==> src/rtl/proc_pkg.sv <==
// Shared processor definitions: address/data widths, reset PC and fetch FSM states.
// Kept separate so the core decoder can reuse the same widths and state encoding.
package proc_pkg;

  localparam int          A        = 16;
  localparam int          W        = 32;
  localparam int unsigned RESET_PC = 0;

  typedef enum logic [1:0] {
    IDLE   = 2'd0,
    REQ    = 2'd1,
    HALTED = 2'd2
  } fetch_state_t;

endpackage

==> src/rtl/fetch_fifo.sv <==
// DEPTH-entry synchronous FIFO holding {pc, instruction} pairs between fetch and core.
// Flush has priority over push/pop so a redirect never leaves wrong-path words behind.
module fetch_fifo #(
  parameter int DEPTH = 2,
  parameter int DW    = 48,
  parameter int CW    = $clog2(DEPTH) + 1
) (
  input  logic          clk,
  input  logic          reset,
  input  logic          push,
  input  logic [DW-1:0] push_data,
  input  logic          pop,
  input  logic          flush,
  output logic [DW-1:0] head_data,
  output logic          full,
  output logic          empty,
  output logic [CW-1:0] count
);

  localparam int PW = $clog2(DEPTH);

  logic [DW-1:0] mem [DEPTH];
  logic [PW-1:0] wr_ptr;
  logic [PW-1:0] rd_ptr;
  logic          do_push;
  logic          do_pop;

  assign full      = (count == CW'(DEPTH));
  assign empty     = (count == '0);
  assign head_data = mem[rd_ptr];

  // A full buffer may still accept a word when the head leaves in the same cycle.
  assign do_pop  = pop && !empty;
  assign do_push = push && (!full || do_pop);

  always_ff @(posedge clk or posedge reset) begin
    if (reset) begin
      for (int i = 0; i < DEPTH; i++) mem[i] <= '0;
      wr_ptr <= '0;
      rd_ptr <= '0;
      count  <= '0;
    end else if (flush) begin
      wr_ptr <= '0;
      rd_ptr <= '0;
      count  <= '0;
    end else begin
      if (do_push) begin
        mem[wr_ptr] <= push_data;
        wr_ptr      <= wr_ptr + PW'(1);
      end
      if (do_pop) rd_ptr <= rd_ptr + PW'(1);
      count <= count + CW'(do_push) - CW'(do_pop);
    end
  end

endmodule

==> src/rtl/pc_fetch_unit.sv <==
// Program counter and instruction-fetch front end: one outstanding imem request,
// fetched words buffered with their PC, branch redirect and halt handling.
module pc_fetch_unit
  import proc_pkg::*;
#(
  parameter int             A        = proc_pkg::A,
  parameter int             W        = proc_pkg::W,
  parameter logic [A-1:0]   RESET_PC = A'(proc_pkg::RESET_PC),
  parameter int             DEPTH    = 2
) (
  input  logic         clk,
  input  logic         reset,
  output logic         imem_req,
  output logic [A-1:0] imem_addr,
  input  logic         imem_ack,
  input  logic [W-1:0] imem_rdata,
  output logic         instr_valid,
  output logic [W-1:0] instr,
  output logic [A-1:0] instr_pc,
  input  logic         instr_ready,
  input  logic         branch_valid,
  input  logic [A-1:0] branch_target,
  input  logic         halt,
  output logic         busy
);

  localparam int CW = $clog2(DEPTH) + 1;

  fetch_state_t  state;
  logic [A-1:0]  pc;
  logic          drop;
  logic          ack;
  logic          push;
  logic          pop;
  logic          full;
  logic          empty;
  logic [CW-1:0] count;
  logic [CW-1:0] count_next;
  logic [A-1:0]  pc_eff;
  logic [A-1:0]  ack_pc;
  logic [A+W-1:0] head;

  assign ack        = (state == REQ) && imem_ack;
  assign pop        = instr_valid && instr_ready;
  assign push       = ack && !drop && !branch_valid;
  assign count_next = count + CW'(push) - CW'(pop);
  assign pc_eff     = branch_valid ? branch_target : pc;

  // PC for the request that follows an ack: redirect, pending redirect, or sequential.
  always_comb begin
    ack_pc = pc + A'(1);
    if (branch_valid) ack_pc = branch_target;
    else if (drop)    ack_pc = pc;
  end

  fetch_fifo #(
    .DEPTH (DEPTH),
    .DW    (A + W),
    .CW    (CW)
  ) u_fifo (
    .clk       (clk),
    .reset     (reset),
    .push      (push),
    .push_data ({imem_addr, imem_rdata}),
    .pop       (pop),
    .flush     (branch_valid),
    .head_data (head),
    .full      (full),
    .empty     (empty),
    .count     (count)
  );

  assign instr_valid       = !empty;
  assign {instr_pc, instr} = head;
  assign busy              = imem_req || !empty;

  always_ff @(posedge clk or posedge reset) begin
    if (reset) begin
      state     <= IDLE;
      pc        <= RESET_PC;
      imem_addr <= RESET_PC;
      imem_req  <= 1'b0;
      drop      <= 1'b0;
    end else begin
      case (state)
        IDLE: begin
          pc        <= pc_eff;
          imem_addr <= pc_eff;
          if (halt) begin
            state <= HALTED;
          end else if (branch_valid || !full) begin
            state    <= REQ;
            imem_req <= 1'b1;
          end
        end
        HALTED: begin
          pc        <= pc_eff;
          imem_addr <= pc_eff;
          if (!halt) state <= IDLE;
        end
        REQ: begin
          if (imem_ack) begin
            drop      <= 1'b0;
            pc        <= ack_pc;
            imem_addr <= ack_pc;
            if (halt || !(branch_valid || count_next < CW'(DEPTH))) begin
              state    <= IDLE;
              imem_req <= 1'b0;
            end
          end else if (branch_valid) begin
            // Address must stay put until the ack; remember to discard its data.
            pc   <= branch_target;
            drop <= 1'b1;
          end
        end
        default: begin
          state    <= IDLE;
          imem_req <= 1'b0;
        end
      endcase
    end
  end

endmodule
==> config.mk <==
export PLATFORM = asap7
export DESIGN_NAME = pc_fetch_unit
export DESIGN_NICKNAME = d
export VERILOG_FILES = /design/src/rtl/proc_pkg.sv /design/src/rtl/fetch_fifo.sv /design/src/rtl/pc_fetch_unit.sv
export SDC_FILE = /design/constraint.sdc
export NUM_CORES = 1
export LEC_CHECK = 0
export ABC_AREA = 1
export ABC_CLOCK_PERIOD_IN_PS = 850
export BUFFER_PORTS_ARGS = -buffer_cell BUFx4_ASAP7_75t_R
export CAP_MARGIN = 20
export CORE_MARGIN = 1.5
export CORE_UTILIZATION = 35
export CORNER = WC
export DETAILED_ROUTE_END_ITERATION = 10
export HOLD_SLACK_MARGIN = 8.0
export SLEW_MARGIN = 10
export SYNTH_ARGS = -nofsm -noshare
export SYNTH_HDL_FRONTEND = slang
export SYNTH_SLANG_ARGS = --single-unit
==> constraint.sdc <==
# times in ps, capacitances in fF
create_clock -name clk -period 850 [get_ports clk]
set_input_delay 255 -clock clk [delete_from_list [all_inputs] [get_ports clk]]
set_output_delay 255 -clock clk [all_outputs]
set_load 0.5 [all_outputs]
==> metrics.md, run 1 <==
| Metric | Value |
|---|---|
| Status | `complete, no violations` |
| First-pass iteration count of the detailed router | `3` |
| Clock power share | `approximately 18%` |
| Final period util | `85.9%` |
| Die Area | `~440 µm²` |
| Routed wl M3 | `~1200 µm` |
| Share of the synthesized area in the top cell type | `between 40 and 50%` |
| Final Hold Slack | `97.1 ps` |
| Crit path kind | `reg2out` |
| Synth area leaders | `DFFASRHQNx1, AO21x1, NAND2x1, NOR2x1, OA21x2` |
| Place WS | `roughly 120 ps` |
| Hold buffer count at cts | `0` |
| Synth warn | `1` |
| Initial DRC count | `170` |
| Setup Fix Bufs, Post-CTS | `0` |
| Hold Vio Cnt, Final | `0` |
| Inserted Diodes | `0` |
| Gate power share | `43.9%` |
| Worst hold start | `pc[6]` |
| F_max | `1370 MHz` |
| Ys async rst share | `100%` |
| Clock sinks | `136` |
| Max_slew headroom | `17.9%` |
| Cell variety after synth | `32` |
| Gr usage total | `7.01%` |
| Crit path buf inv count | `2` |
| Clock latency at the later pin of the worst-skew pair | `~120 ps` |
| Most used flip-flop cell after synthesis | `DFFASRHQNx1` |
| Routed length on M4 | `approximately 220 µm` |
| CTS resizes | `0` |
| CTS tree | `built` |
| Root Buffer | `BUFx4` |
| # nets final | `~1100` |
| Final wirelength | `2510 µm` |
| First-pass GRT wire length | `3940 µm` |
| H-tree depth | `4` |
| Worst clock skew | `8.27 ps` |
| Sum Neg Setup Slack | `0 ps` |
| Clock Tree Buf Depth | `2` |
| Layout area overhead | `21.2%` |
| CTS buffer count | `17` |
| Final Total Pwr | `0.000790 W` |
| Initial core utilization | `a little over a third` |
| Synth Instances | `about 840` |
| CP max stage cell | `BUFx5` |
| Post-Syn Area | `113 µm²` |
| Share of cells above drive strength 1 | `about a quarter` |
| GP Congestion | `0.535` |
| RSZ-0062 raised after global routing | `no` |
| Input/output buffers | `120` |
| Routed vias/inst | `6.57` |
| Sw Share | `roughly 35%` |
| M2 wire length | `just over 1000 µm` |
| Average routed wire per standard cell | `2.06 µm` |
| Hold Path Sink | `pc[6]` |
| Final setup violation count | `0` |
| Worst setup EP type | `primary output` |
| Hold path depth | `1` |
| Psw | `roughly 0.00027 W` |
| Crit-path max cell delay | `102 ps` |
| Syn Area/Cell | `0.135 µm²` |
| Via count | `8006` |
| Pwr dens | `5750 nW/µm²` |
| RR Startpoint | `state[0]` |
| Worst path top cell family by delay | `buffers and inverters` |
| Post-DP HPWL | `1730 µm` |
| DRC violations left | `0` |
| Slew @ Worst Pin | `263 ps` |
| Yosys reg bits | `136` |
| Rows | `66` |
| Critical path startpoint category | `flip-flop` |
| Leak | `1420 nW` |
| Largest net degree at the start of global routing | `78` |
| Number of max-cap violations | `0` |
| CP arrival | `approximately 480 ps` |
| GRT overflow | `0` |
| R2R Path End | `u_fifo.mem[58]` |
| CP Data Required Time | `595 ps` |
| Cells on worst reg2reg path | `7` |
| Hold WC Path Type | `reg2reg` |
| Die width | `21.0 µm` |
| Largest area contributor in the netlist | `DFFASRHQNx1` |
| Crit path setup slack, layout | `between 100 and 150 ps` |
| Peak supply drop | `1430 µV` |
| Die Y | `21.0 µm` |
| Crit path max fanout | `approximately 70` |
| Final ANT Viol Nets | `0` |
| Min Tclk post-route | `approximately 730 ps` |
| Ports | `121` |
| R2R setup slack | `193 ps` |
| Critical path startpoint | `u_fifo.rd_ptr` |
| Flop pwr share | `38.2%` |
| Core area | `around 320 µm²` |
| Number of global-route vias before repair | `7243` |
| Max-slew violation count | `0` |
| Crit-path cells | `BUFx5 -> NOR2x1 -> AO21x1 -> BUFx4` |
| Reg clk slew, reported paths | `about 23 ps` |
| Sequential area share after synthesis | `45.5%` |
| Internal power | `0.000516 W` |
layout by cell type (no fill, tap or decap), drive strengths merged, types with 5 or more instances in the layout:
cell,Yosys,routed
AO21,139,139
BUF,50,149
OAI21,34,34
NOR2,83,83
AND3,60,60
AND2,19,19
INV,114,124
DFFASRHQN,136,136
OA21,61,61
TIEHI,1,136
NAND3,7,7
AND4,5,5
AOI21,18,18
OA22,7,7
NAND2,91,91
Yosys cell counts (3+ instances only):
master         n
BUFx6f         6
BUFx3          8
NOR2x1        79
AO21x1       119
OA22x2         7
AND2x2        18
AO21x2        20
DFFASRHQNx1  136
AND3x1        60
NAND3x1        6
AOI21x1       18
OAI21x1       34
AOI22x1        4
INVx3          3
AND4x1         5
OA21x2        61
NOR2x2         4
INVx2          4
OR3x1          3
INVx1        107
BUFx2         32
BUFx12f        3
NAND2x1       89
cell families (layout without fill, tap and decap cells):
| family | Yosys count | in the layout | synth area share [%] |
|---|---|---|---|
| AND/OR/NAND/NOR | 269 | 269 | 21.8 |
| AO/OA/AOI/OAI | 268 | 268 | 23.9 |
| other | 1 | 136 | 0.0386 |
| flip-flops | 136 | 136 | 45.5 |
| buffers and inverters | 164 | 277 | 8.77 |
power by group through the flow:
stage          registers (W)  clock network (W)  logic (W)
5_1_grt             0.000306           0.000149   0.000369
2_1_floorplan       0.000297                  0   0.000254
4_1_cts             0.000302           0.000144   0.000351
6_report            0.000301           0.000142   0.000347
3_5_place_dp        0.000305                  0   0.000350
3_3_place_gp        0.000305                  0   0.000348
layer usage:
metal / part of all wire (%) / vias up / GRT usage, %
M4: 8.6 / 63 / 2.16
M5: 2.4 / 0 / 1.40
M3: 48 / 410 / 13.9
M7: 0 / - / 0
M2: 41 / 4472 / 16.8
M6: 0 / 0 / 0
M1: - / 3061 / -
per-stage QoR:
step	std cells	area, µm²	util, %
3_3_place_gp	1187	132	41.1
4_1_cts	1218	137	42.9
2_1_floorplan	973	119	-
3_5_place_dp	1187	132	41.1
6_report	1218	137	42.9
5_1_grt	1218	137	42.9
layout make-up:
| cell class | instances | area, µm² |
|---|---|---|
| Multi-Input combinational cell | 537 | 51.8 |
| Fill cell | 1694 | 183 |
| Timing Repair Buffer | 132 | 13.4 |
| Tie cell | 136 | 5.95 |
| Tap cell | 132 | 3.85 |
| Sequential cell | 136 | 51.6 |
| Clock buffer | 17 | 3.37 |
| Inverter | 114 | 5.19 |
| Clock inverter | 14 | 2.25 |
flip-flops by register name, indices dropped and copies added, names as in the netlist:
register	cells
u_fifo.mem	96
drop	1
imem_req	1
u_fifo.wr_ptr	1
pc	16
u_fifo.count	2
imem_addr	16
state	2
u_fifo.rd_ptr	1
worst max path at each step:
| stage | slack, ps | to | cells after the start |
|---|---|---|---|
| 6_report | 120 | instr[0] | 4 |
| 4_1_cts | 122 | instr_pc[7] | 4 |
| 3_3_place_gp | 125 | u_fifo.mem[55] | 8 |
| 5_1_grt | 98 | instr[0] | 4 |
| 3_5_place_dp | 121 | u_fifo.mem[57] | 8 |
| 2_1_floorplan | 285 | drop | 1 |
worst register-to-register path, stage delays in order (launching register included):
cell         delay [ps]
DFFASRHQNx1         167
INVx2               115
NAND3x2              36
NOR2x2               23
OA21x2               74
BUFx3               108
AND3x1               76
AO21x2               26
Power figures use the tool's default switching activity.
==> run 2, diff against run 1 <==
--- a/config.mk
+++ b/config.mk
@@ -9,11 +9,14 @@
 export ABC_CLOCK_PERIOD_IN_PS = 850
 export BUFFER_PORTS_ARGS = -buffer_cell BUFx4_ASAP7_75t_R
 export CAP_MARGIN = 20
+export CELL_PAD_IN_SITES_DETAIL_PLACEMENT = 0
+export CELL_PAD_IN_SITES_GLOBAL_PLACEMENT = 1
 export CORE_MARGIN = 1.5
 export CORE_UTILIZATION = 35
 export CORNER = WC
 export DETAILED_ROUTE_END_ITERATION = 10
 export HOLD_SLACK_MARGIN = 8.0
+export PLACE_DENSITY_LB_ADDON = 0.08
 export SLEW_MARGIN = 10
 export SYNTH_ARGS = -nofsm -noshare
 export SYNTH_HDL_FRONTEND = slang
==> run 2 against run 1 <==
Against the previous run: sequential share of layout area barely moved; clock power grew 8%; via count grew 0.74%; global-route usage rose by 0.44 points; critical endpoint is now instr[8]; largest cell class unchanged.
==> metrics.md, run 2 (synthesized netlist as in run 1, its figures left out) <==
| Metric | Value |
|---|---|
| Status | `complete, no violations` |
| Slew @ Worst Pin | `239 ps` |
| R2R setup slack | `201 ps` |
| Reg clk slew, reported paths | `24 ps` |
| Clock power share | `19.2%` |
| Number of global-route vias before repair | `7451` |
| First-pass iteration count of the detailed router | `4` |
| Area after DPL | `132 µm²` |
| Largest register by flop count | `u_fifo.mem` |
| CTS buffer count | `17` |
| Initial core utilization | `35.4%` |
| Routed vias/inst | `between 6 and 7` |
| Place WS | `approximately 140 ps` |
| GP Congestion | `0.534` |
| Internal power | `0.000536 W` |
| Min Tclk post-route | `around 710 ps` |
| H-tree depth | `4` |
| Hold buffer count at cts | `0` |
| Share of cells above drive strength 1 | `26.6%` |
| Max reg flops | `96` |
| R2R Path End | `imem_addr[9]` |
| CP arrival | `451 ps` |
| Max_slew headroom | `25.2%` |
| Number of max-cap violations | `0` |
| Hold Vio Cnt, Final | `0` |
| Worst clock skew | `9.36 ps` |
| Final ANT Viol Nets | `0` |
| Crit path kind | `reg2out` |
| Layout area overhead | `21.3%` |
| Post-DP HPWL | `1860 µm` |
| Hold WC Path Type | `reg2reg` |
| F_max | `1420 MHz` |
| Setup Fix Bufs, Post-CTS | `0` |
| Core area | `roughly 320 µm²` |
| Critical path startpoint category | `flip-flop` |
| Sw Share | `33.2%` |
| Largest net degree at the start of global routing | `86` |
| First-pass GRT wire length | `4100 µm` |
| Pwr dens | `5850 nW/µm²` |
| Final setup violation count | `0` |
| CTS resizes | `0` |
| DRC violations left | `0` |
| Die Area | `441 µm²` |
| Final Hold Slack | `slightly below 100 ps` |
| Input/output buffers | `120` |
| Average routed wire per standard cell | `between 2 and 2.5 µm` |
| Clock Tree Buf Depth | `2` |
| Worst hold start | `pc[5]` |
| Gr usage total | `7.45%` |
| Initial DRC count | `119` |
| Flop pwr share | `a little under two fifths` |
| CP Data Required Time | `595 ps` |
| Worst setup EP type | `primary output` |
| Fillers | `1792` |
| Rows | `between 60 and 70` |
| Sum Neg Setup Slack | `0 ps` |
| Hold Path Sink | `pc[5]` |
| RR Startpoint | `state[0]` |
| Crit path max fanout | `60` |
| Gate power share | `between 40% and 50%` |
| Via count | `8065` |
| Final period util | `slightly above 80%` |
| CTS tree | `built` |
| Critical path startpoint | `u_fifo.rd_ptr` |
| Cells on worst reg2reg path | `7` |
| Final wirelength | `2690 µm` |
| Psw | `between 0.0002 and 0.0003 W` |
| Inserted Diodes | `0` |
| Hold path depth | `1` |
| RSZ-0062 raised after global routing | `no` |
| Largest regs | `u_fifo.mem (96), imem_addr (16), pc (16)` |
| Design area | `137 µm²` |
| Root Buffer | `BUFx4` |
| Leak | `approximately 1400 nW` |
| Max-slew violation count | `0` |
| Ports | `about 120` |
| # nets final | `1132` |
| Crit path setup slack, layout | `144 ps` |
| Die Y | `21.0 µm` |
| Clock latency at the later pin of the worst-skew pair | `125 ps` |
| Most frequent cells in the layout | `DFFASRHQNx1, TIEHIx1, BUFx4` |
| Clock sinks | `around 140` |
| GRT overflow | `0` |
| Peak supply drop | `1380 µV` |
| Die width | `21.0 µm` |
-- run 2: cell count changes in the layout (fill, tap and decap cells not counted), moves of 2 or more --
| cell | change |
|---|---|
| BUFx8 | +3 |
| INVx5 | -2 |
| BUFx2 | +4 |
| BUFx3 | -2 |
| BUFx10 | +4 |
| CKINVDCx5p33 | -4 |
| INVx6 | -2 |
-- run 2: power groups by stage --
stage | sequential [W] | clock [W] | combinational (W)
after detailed placement | 0.000303 | 0 | 0.000355
final | 0.000299 | 0.000154 | 0.000351
after floorplan | 0.000297 | 0 | 0.000254
after global placement | 0.000303 | 0 | 0.000354
after global routing | 0.000304 | 0.000162 | 0.000373
after CTS | 0.000300 | 0.000156 | 0.000356
-- run 2: critical path, cell delays in order (launching register included) --
cell and delay, ps:
DFFASRHQNx1 88, BUFx5 99, NOR2x1 39, AO21x1 40, BUFx4 40
-- run 2: routing by layer --
metal	share of wire, %	wire, µm	global-route usage (%)
M5	2.2	60	1.65
M6	0	0	0
M2	41	1110	17.3
M7	0	0	0
M4	6.4	173	2.09
M3	50	1340	15.2
-- run 2: layout make-up --
| cell class | count | area [µm²] | area share [%] |
|---|---|---|---|
| clock buffer | 24 | 4.71 | 3.43 |
| multi-input combinational | 537 | 51.8 | 37.7 |
| timing repair buffer | 136 | 13.8 | 10.0 |
| inverter | 114 | 5.21 | 3.79 |
| clock inverter | 8 | 0.671 | 0.488 |
| tap | 132 | 3.85 | 2.80 |
| tie | 136 | 5.95 | 4.33 |
| sequential | 136 | 51.6 | 37.5 |
-- run 2: worst max path at each step --
stage / to / slack (ps)
CTS: instr_pc[7] / 141
global route: instr[8] / 117
global placement: u_fifo.mem[53] / 141
floorplan: drop / 285
detailed placement: u_fifo.mem[57] / 138
finish: instr[8] / 144
-- run 2: through the flow --
| step | utilization (%) | instances | power, W |
|---|---|---|---|
| floorplan | - | 973 | 0.000551 |
| CTS | 42.9 | 1223 | 0.000813 |
| finish | 42.9 | 1223 | 0.000804 |
| global placement | 41.2 | 1191 | 0.000657 |
| global route | 42.9 | 1223 | 0.000839 |
| detailed placement | 41.2 | 1191 | 0.000658 |
==> run 3, diff against run 2 <==
--- a/config.mk
+++ b/config.mk
@@ -6,7 +6,7 @@
 export NUM_CORES = 1
 export LEC_CHECK = 0
 export ABC_AREA = 1
-export ABC_CLOCK_PERIOD_IN_PS = 850
+export ABC_CLOCK_PERIOD_IN_PS = 710
 export BUFFER_PORTS_ARGS = -buffer_cell BUFx4_ASAP7_75t_R
 export CAP_MARGIN = 20
 export CELL_PAD_IN_SITES_DETAIL_PLACEMENT = 0
==> constraint.sdc (replaced) <==
# times in ps, capacitances in fF
create_clock -name clk -period 710 [get_ports clk]
set_input_delay 213 -clock clk [delete_from_list [all_inputs] [get_ports clk]]
set_output_delay 213 -clock clk [all_outputs]
set_load 0.5 [all_outputs]
==> run 3 against run 2 <==
Against the previous run: clock power up 12%; power rose by 18%; clock skew decreased by 0.44 ps; design area decreased by 0.35%; register-to-register slack got worse by 19 ps; sequential power up 20%; combinational power grew 19%; first-iteration DRC count is 41% higher; sequential share of layout area up 0.13 points; non-clock buffer count unchanged; critical path type unchanged; critical path depth is the same.
==> metrics.md, run 3 (synthesized netlist as in run 1, its figures left out) <==
| Metric | Value |
|---|---|
| Status | `complete, no violations` |
| Number of max-cap violations | `0` |
| Clock Tree Buf Depth | `2` |
| H-tree depth | `4` |
| Sum Neg Setup Slack | `0 ps` |
| Die width | `~21 µm` |
| Max_slew headroom | `between 30% and 40%` |
| Worst clock skew | `8.92 ps` |
| Number of global-route vias before repair | `around 7400` |
| Leak | `1430 nW` |
| Hold Vio Cnt, Final | `0` |
| Rows | `66` |
| Crit path max fanout | `28` |
| Flop pwr share | `37.8%` |
| Root Buffer | `BUFx4` |
| Crit path setup slack, layout | `between 30 and 40 ps` |
| Initial core utilization | `35.4%` |
| Average routed wire per standard cell | `2.19 µm` |
| Ports | `121` |
| Internal power | `between 0.0006 and 0.0007 W` |
| # nets final | `around 1100` |
| Seq. cell area | `51.6 µm²` |
| Gr usage total | `7.52%` |
| Max-slew violation count | `0` |
| Most frequent cells in the layout | `DFFASRHQNx1, TIEHIx1, BUFx4` |
| Initial DRC count | `between 150 and 200` |
| Clock power share | `18.2%` |
| Reg clk slew, reported paths | `25 ps` |
| Routed vias/inst | `6.65` |
| Min Tclk post-route | `675 ps` |
| Peak supply drop | `1740 µV` |
| Slew @ Worst Pin | `217 ps` |
| Input/output buffers | `120` |
| GRT overflow | `0` |
| R2R setup slack | `181 ps` |
| Final Hold Slack | `97.7 ps` |
| Clock sinks | `between 100 and 150` |
| Pwr dens | `6940 nW/µm²` |
| Area occupied by multi-input gates | `51.8 µm²` |
| Hold WC Path Type | `reg2reg` |
| Final ANT Viol Nets | `0` |
| Final setup violation count | `0` |
| Core area | `320 µm²` |
| CP Data Required Time | `497 ps` |
| Sw Share | `33.6%` |
| Final wirelength | `2670 µm` |
| Layout area overhead | `20.9%` |
| First-pass GRT wire length | `roughly 4100 µm` |
| Max reg flops | `96` |
| Post-DP HPWL | `1850 µm` |
| Largest net degree at the start of global routing | `between 70 and 80` |
| First-pass iteration count of the detailed router | `4` |
| Largest register by flop count | `u_fifo.mem` |
| Worst setup EP type | `primary output` |
| Fillers | `1749` |
| Via count | `8122` |
| RSZ-0062 raised after global routing | `no` |
| Critical path startpoint category | `flip-flop` |
| Gate power share | `44.0%` |
| Final period util | `95.0%` |
| Inserted Diodes | `0` |
| CTS buffer count | `17` |
| Die Area | `441 µm²` |
| Crit path kind | `reg2out` |
| Die Y | `21.0 µm` |
| Psw | `0.000319 W` |
| DRC violations left | `0` |
| CTS tree | `built` |
| Clock latency at the later pin of the worst-skew pair | `125 ps` |
| Share of cells above drive strength 1 | `roughly a quarter` |
| GP Congestion | `0.531` |
| CP arrival | `462 ps` |
| Largest regs | `u_fifo.mem (96), imem_addr (16), pc (16)` |
| Place WS | `89.1 ps` |
| F_max | `approximately 1500 MHz` |
==> run 3: worst paths after layout <==
| check | start | to | depth (start not counted) |
|---|---|---|---|
| max | u_fifo.rd_ptr | instr_pc[7] | 4 |
| max reg2reg | state[0] | imem_addr[12] | 7 |
| max in group asynchronous | reset | u_fifo.mem[80] | 3 |
| min in group asynchronous | reset | pc[1] | 2 |
| min reg2reg | pc[6] | pc[6] | 1 |
| min | pc[6] | pc[6] | 1 |
==> run 3: area by class of cell <==
cell class              instances  share of cell area [%]
repair buffers                136                    10.0
clock buffers                  21                    3.03
multi-input cells             537                    37.8
tie cells                     136                    4.34
inverters                     114                    3.80
flip-flops and latches        136                    37.6
clock inverters                10                   0.585
well taps                     132                    2.81
==> run 3: critical path: stages, from the launching register on <==
cell	delay (ps)
DFFASRHQNx1	92
BUFx2	109
NOR2x1	41
AO21x1	46
BUFx4	44
==> run 3: power groups by stage <==
stage               Combinational [W]  Sequential (W)  Clock (W)
floorplan                    0.000304        0.000355          0
global placement             0.000424        0.000364          0
detailed placement           0.000423        0.000364          0
CTS                          0.000425        0.000360   0.000176
global route                 0.000446        0.000365   0.000182
finish                       0.000419        0.000359   0.000173
==> run 3: through the flow <==
stage / instance area, µm² / util [%] / power (W) / instances
after floorplan: 119 / - / 0.000660 / 973
after global placement: 132 / 41.2 / 0.000787 / 1191
after detailed placement: 132 / 41.2 / 0.000787 / 1191
after CTS: 137 / 42.7 / 0.000961 / 1222
after global routing: 137 / 42.8 / 0.000993 / 1222
final: 137 / 42.8 / 0.000951 / 1222
==> run 3: repair_timing <==
item                                    in CTS  in global routing
gates resized for setup                      0                  1
endpoints found under the setup margin       0                  3
setup buffers                                0                  0
hold buffers                                 0                  0
==> run 3: metal layers <==
layer	wire length (µm)	share of wire (%)	GRT usage (%)
M7	0	0	0
M6	0	0	0
M5	58	2.2	1.59
M4	175	6.5	2.24
M3	1330	50	15.3
M2	1110	42	17.5
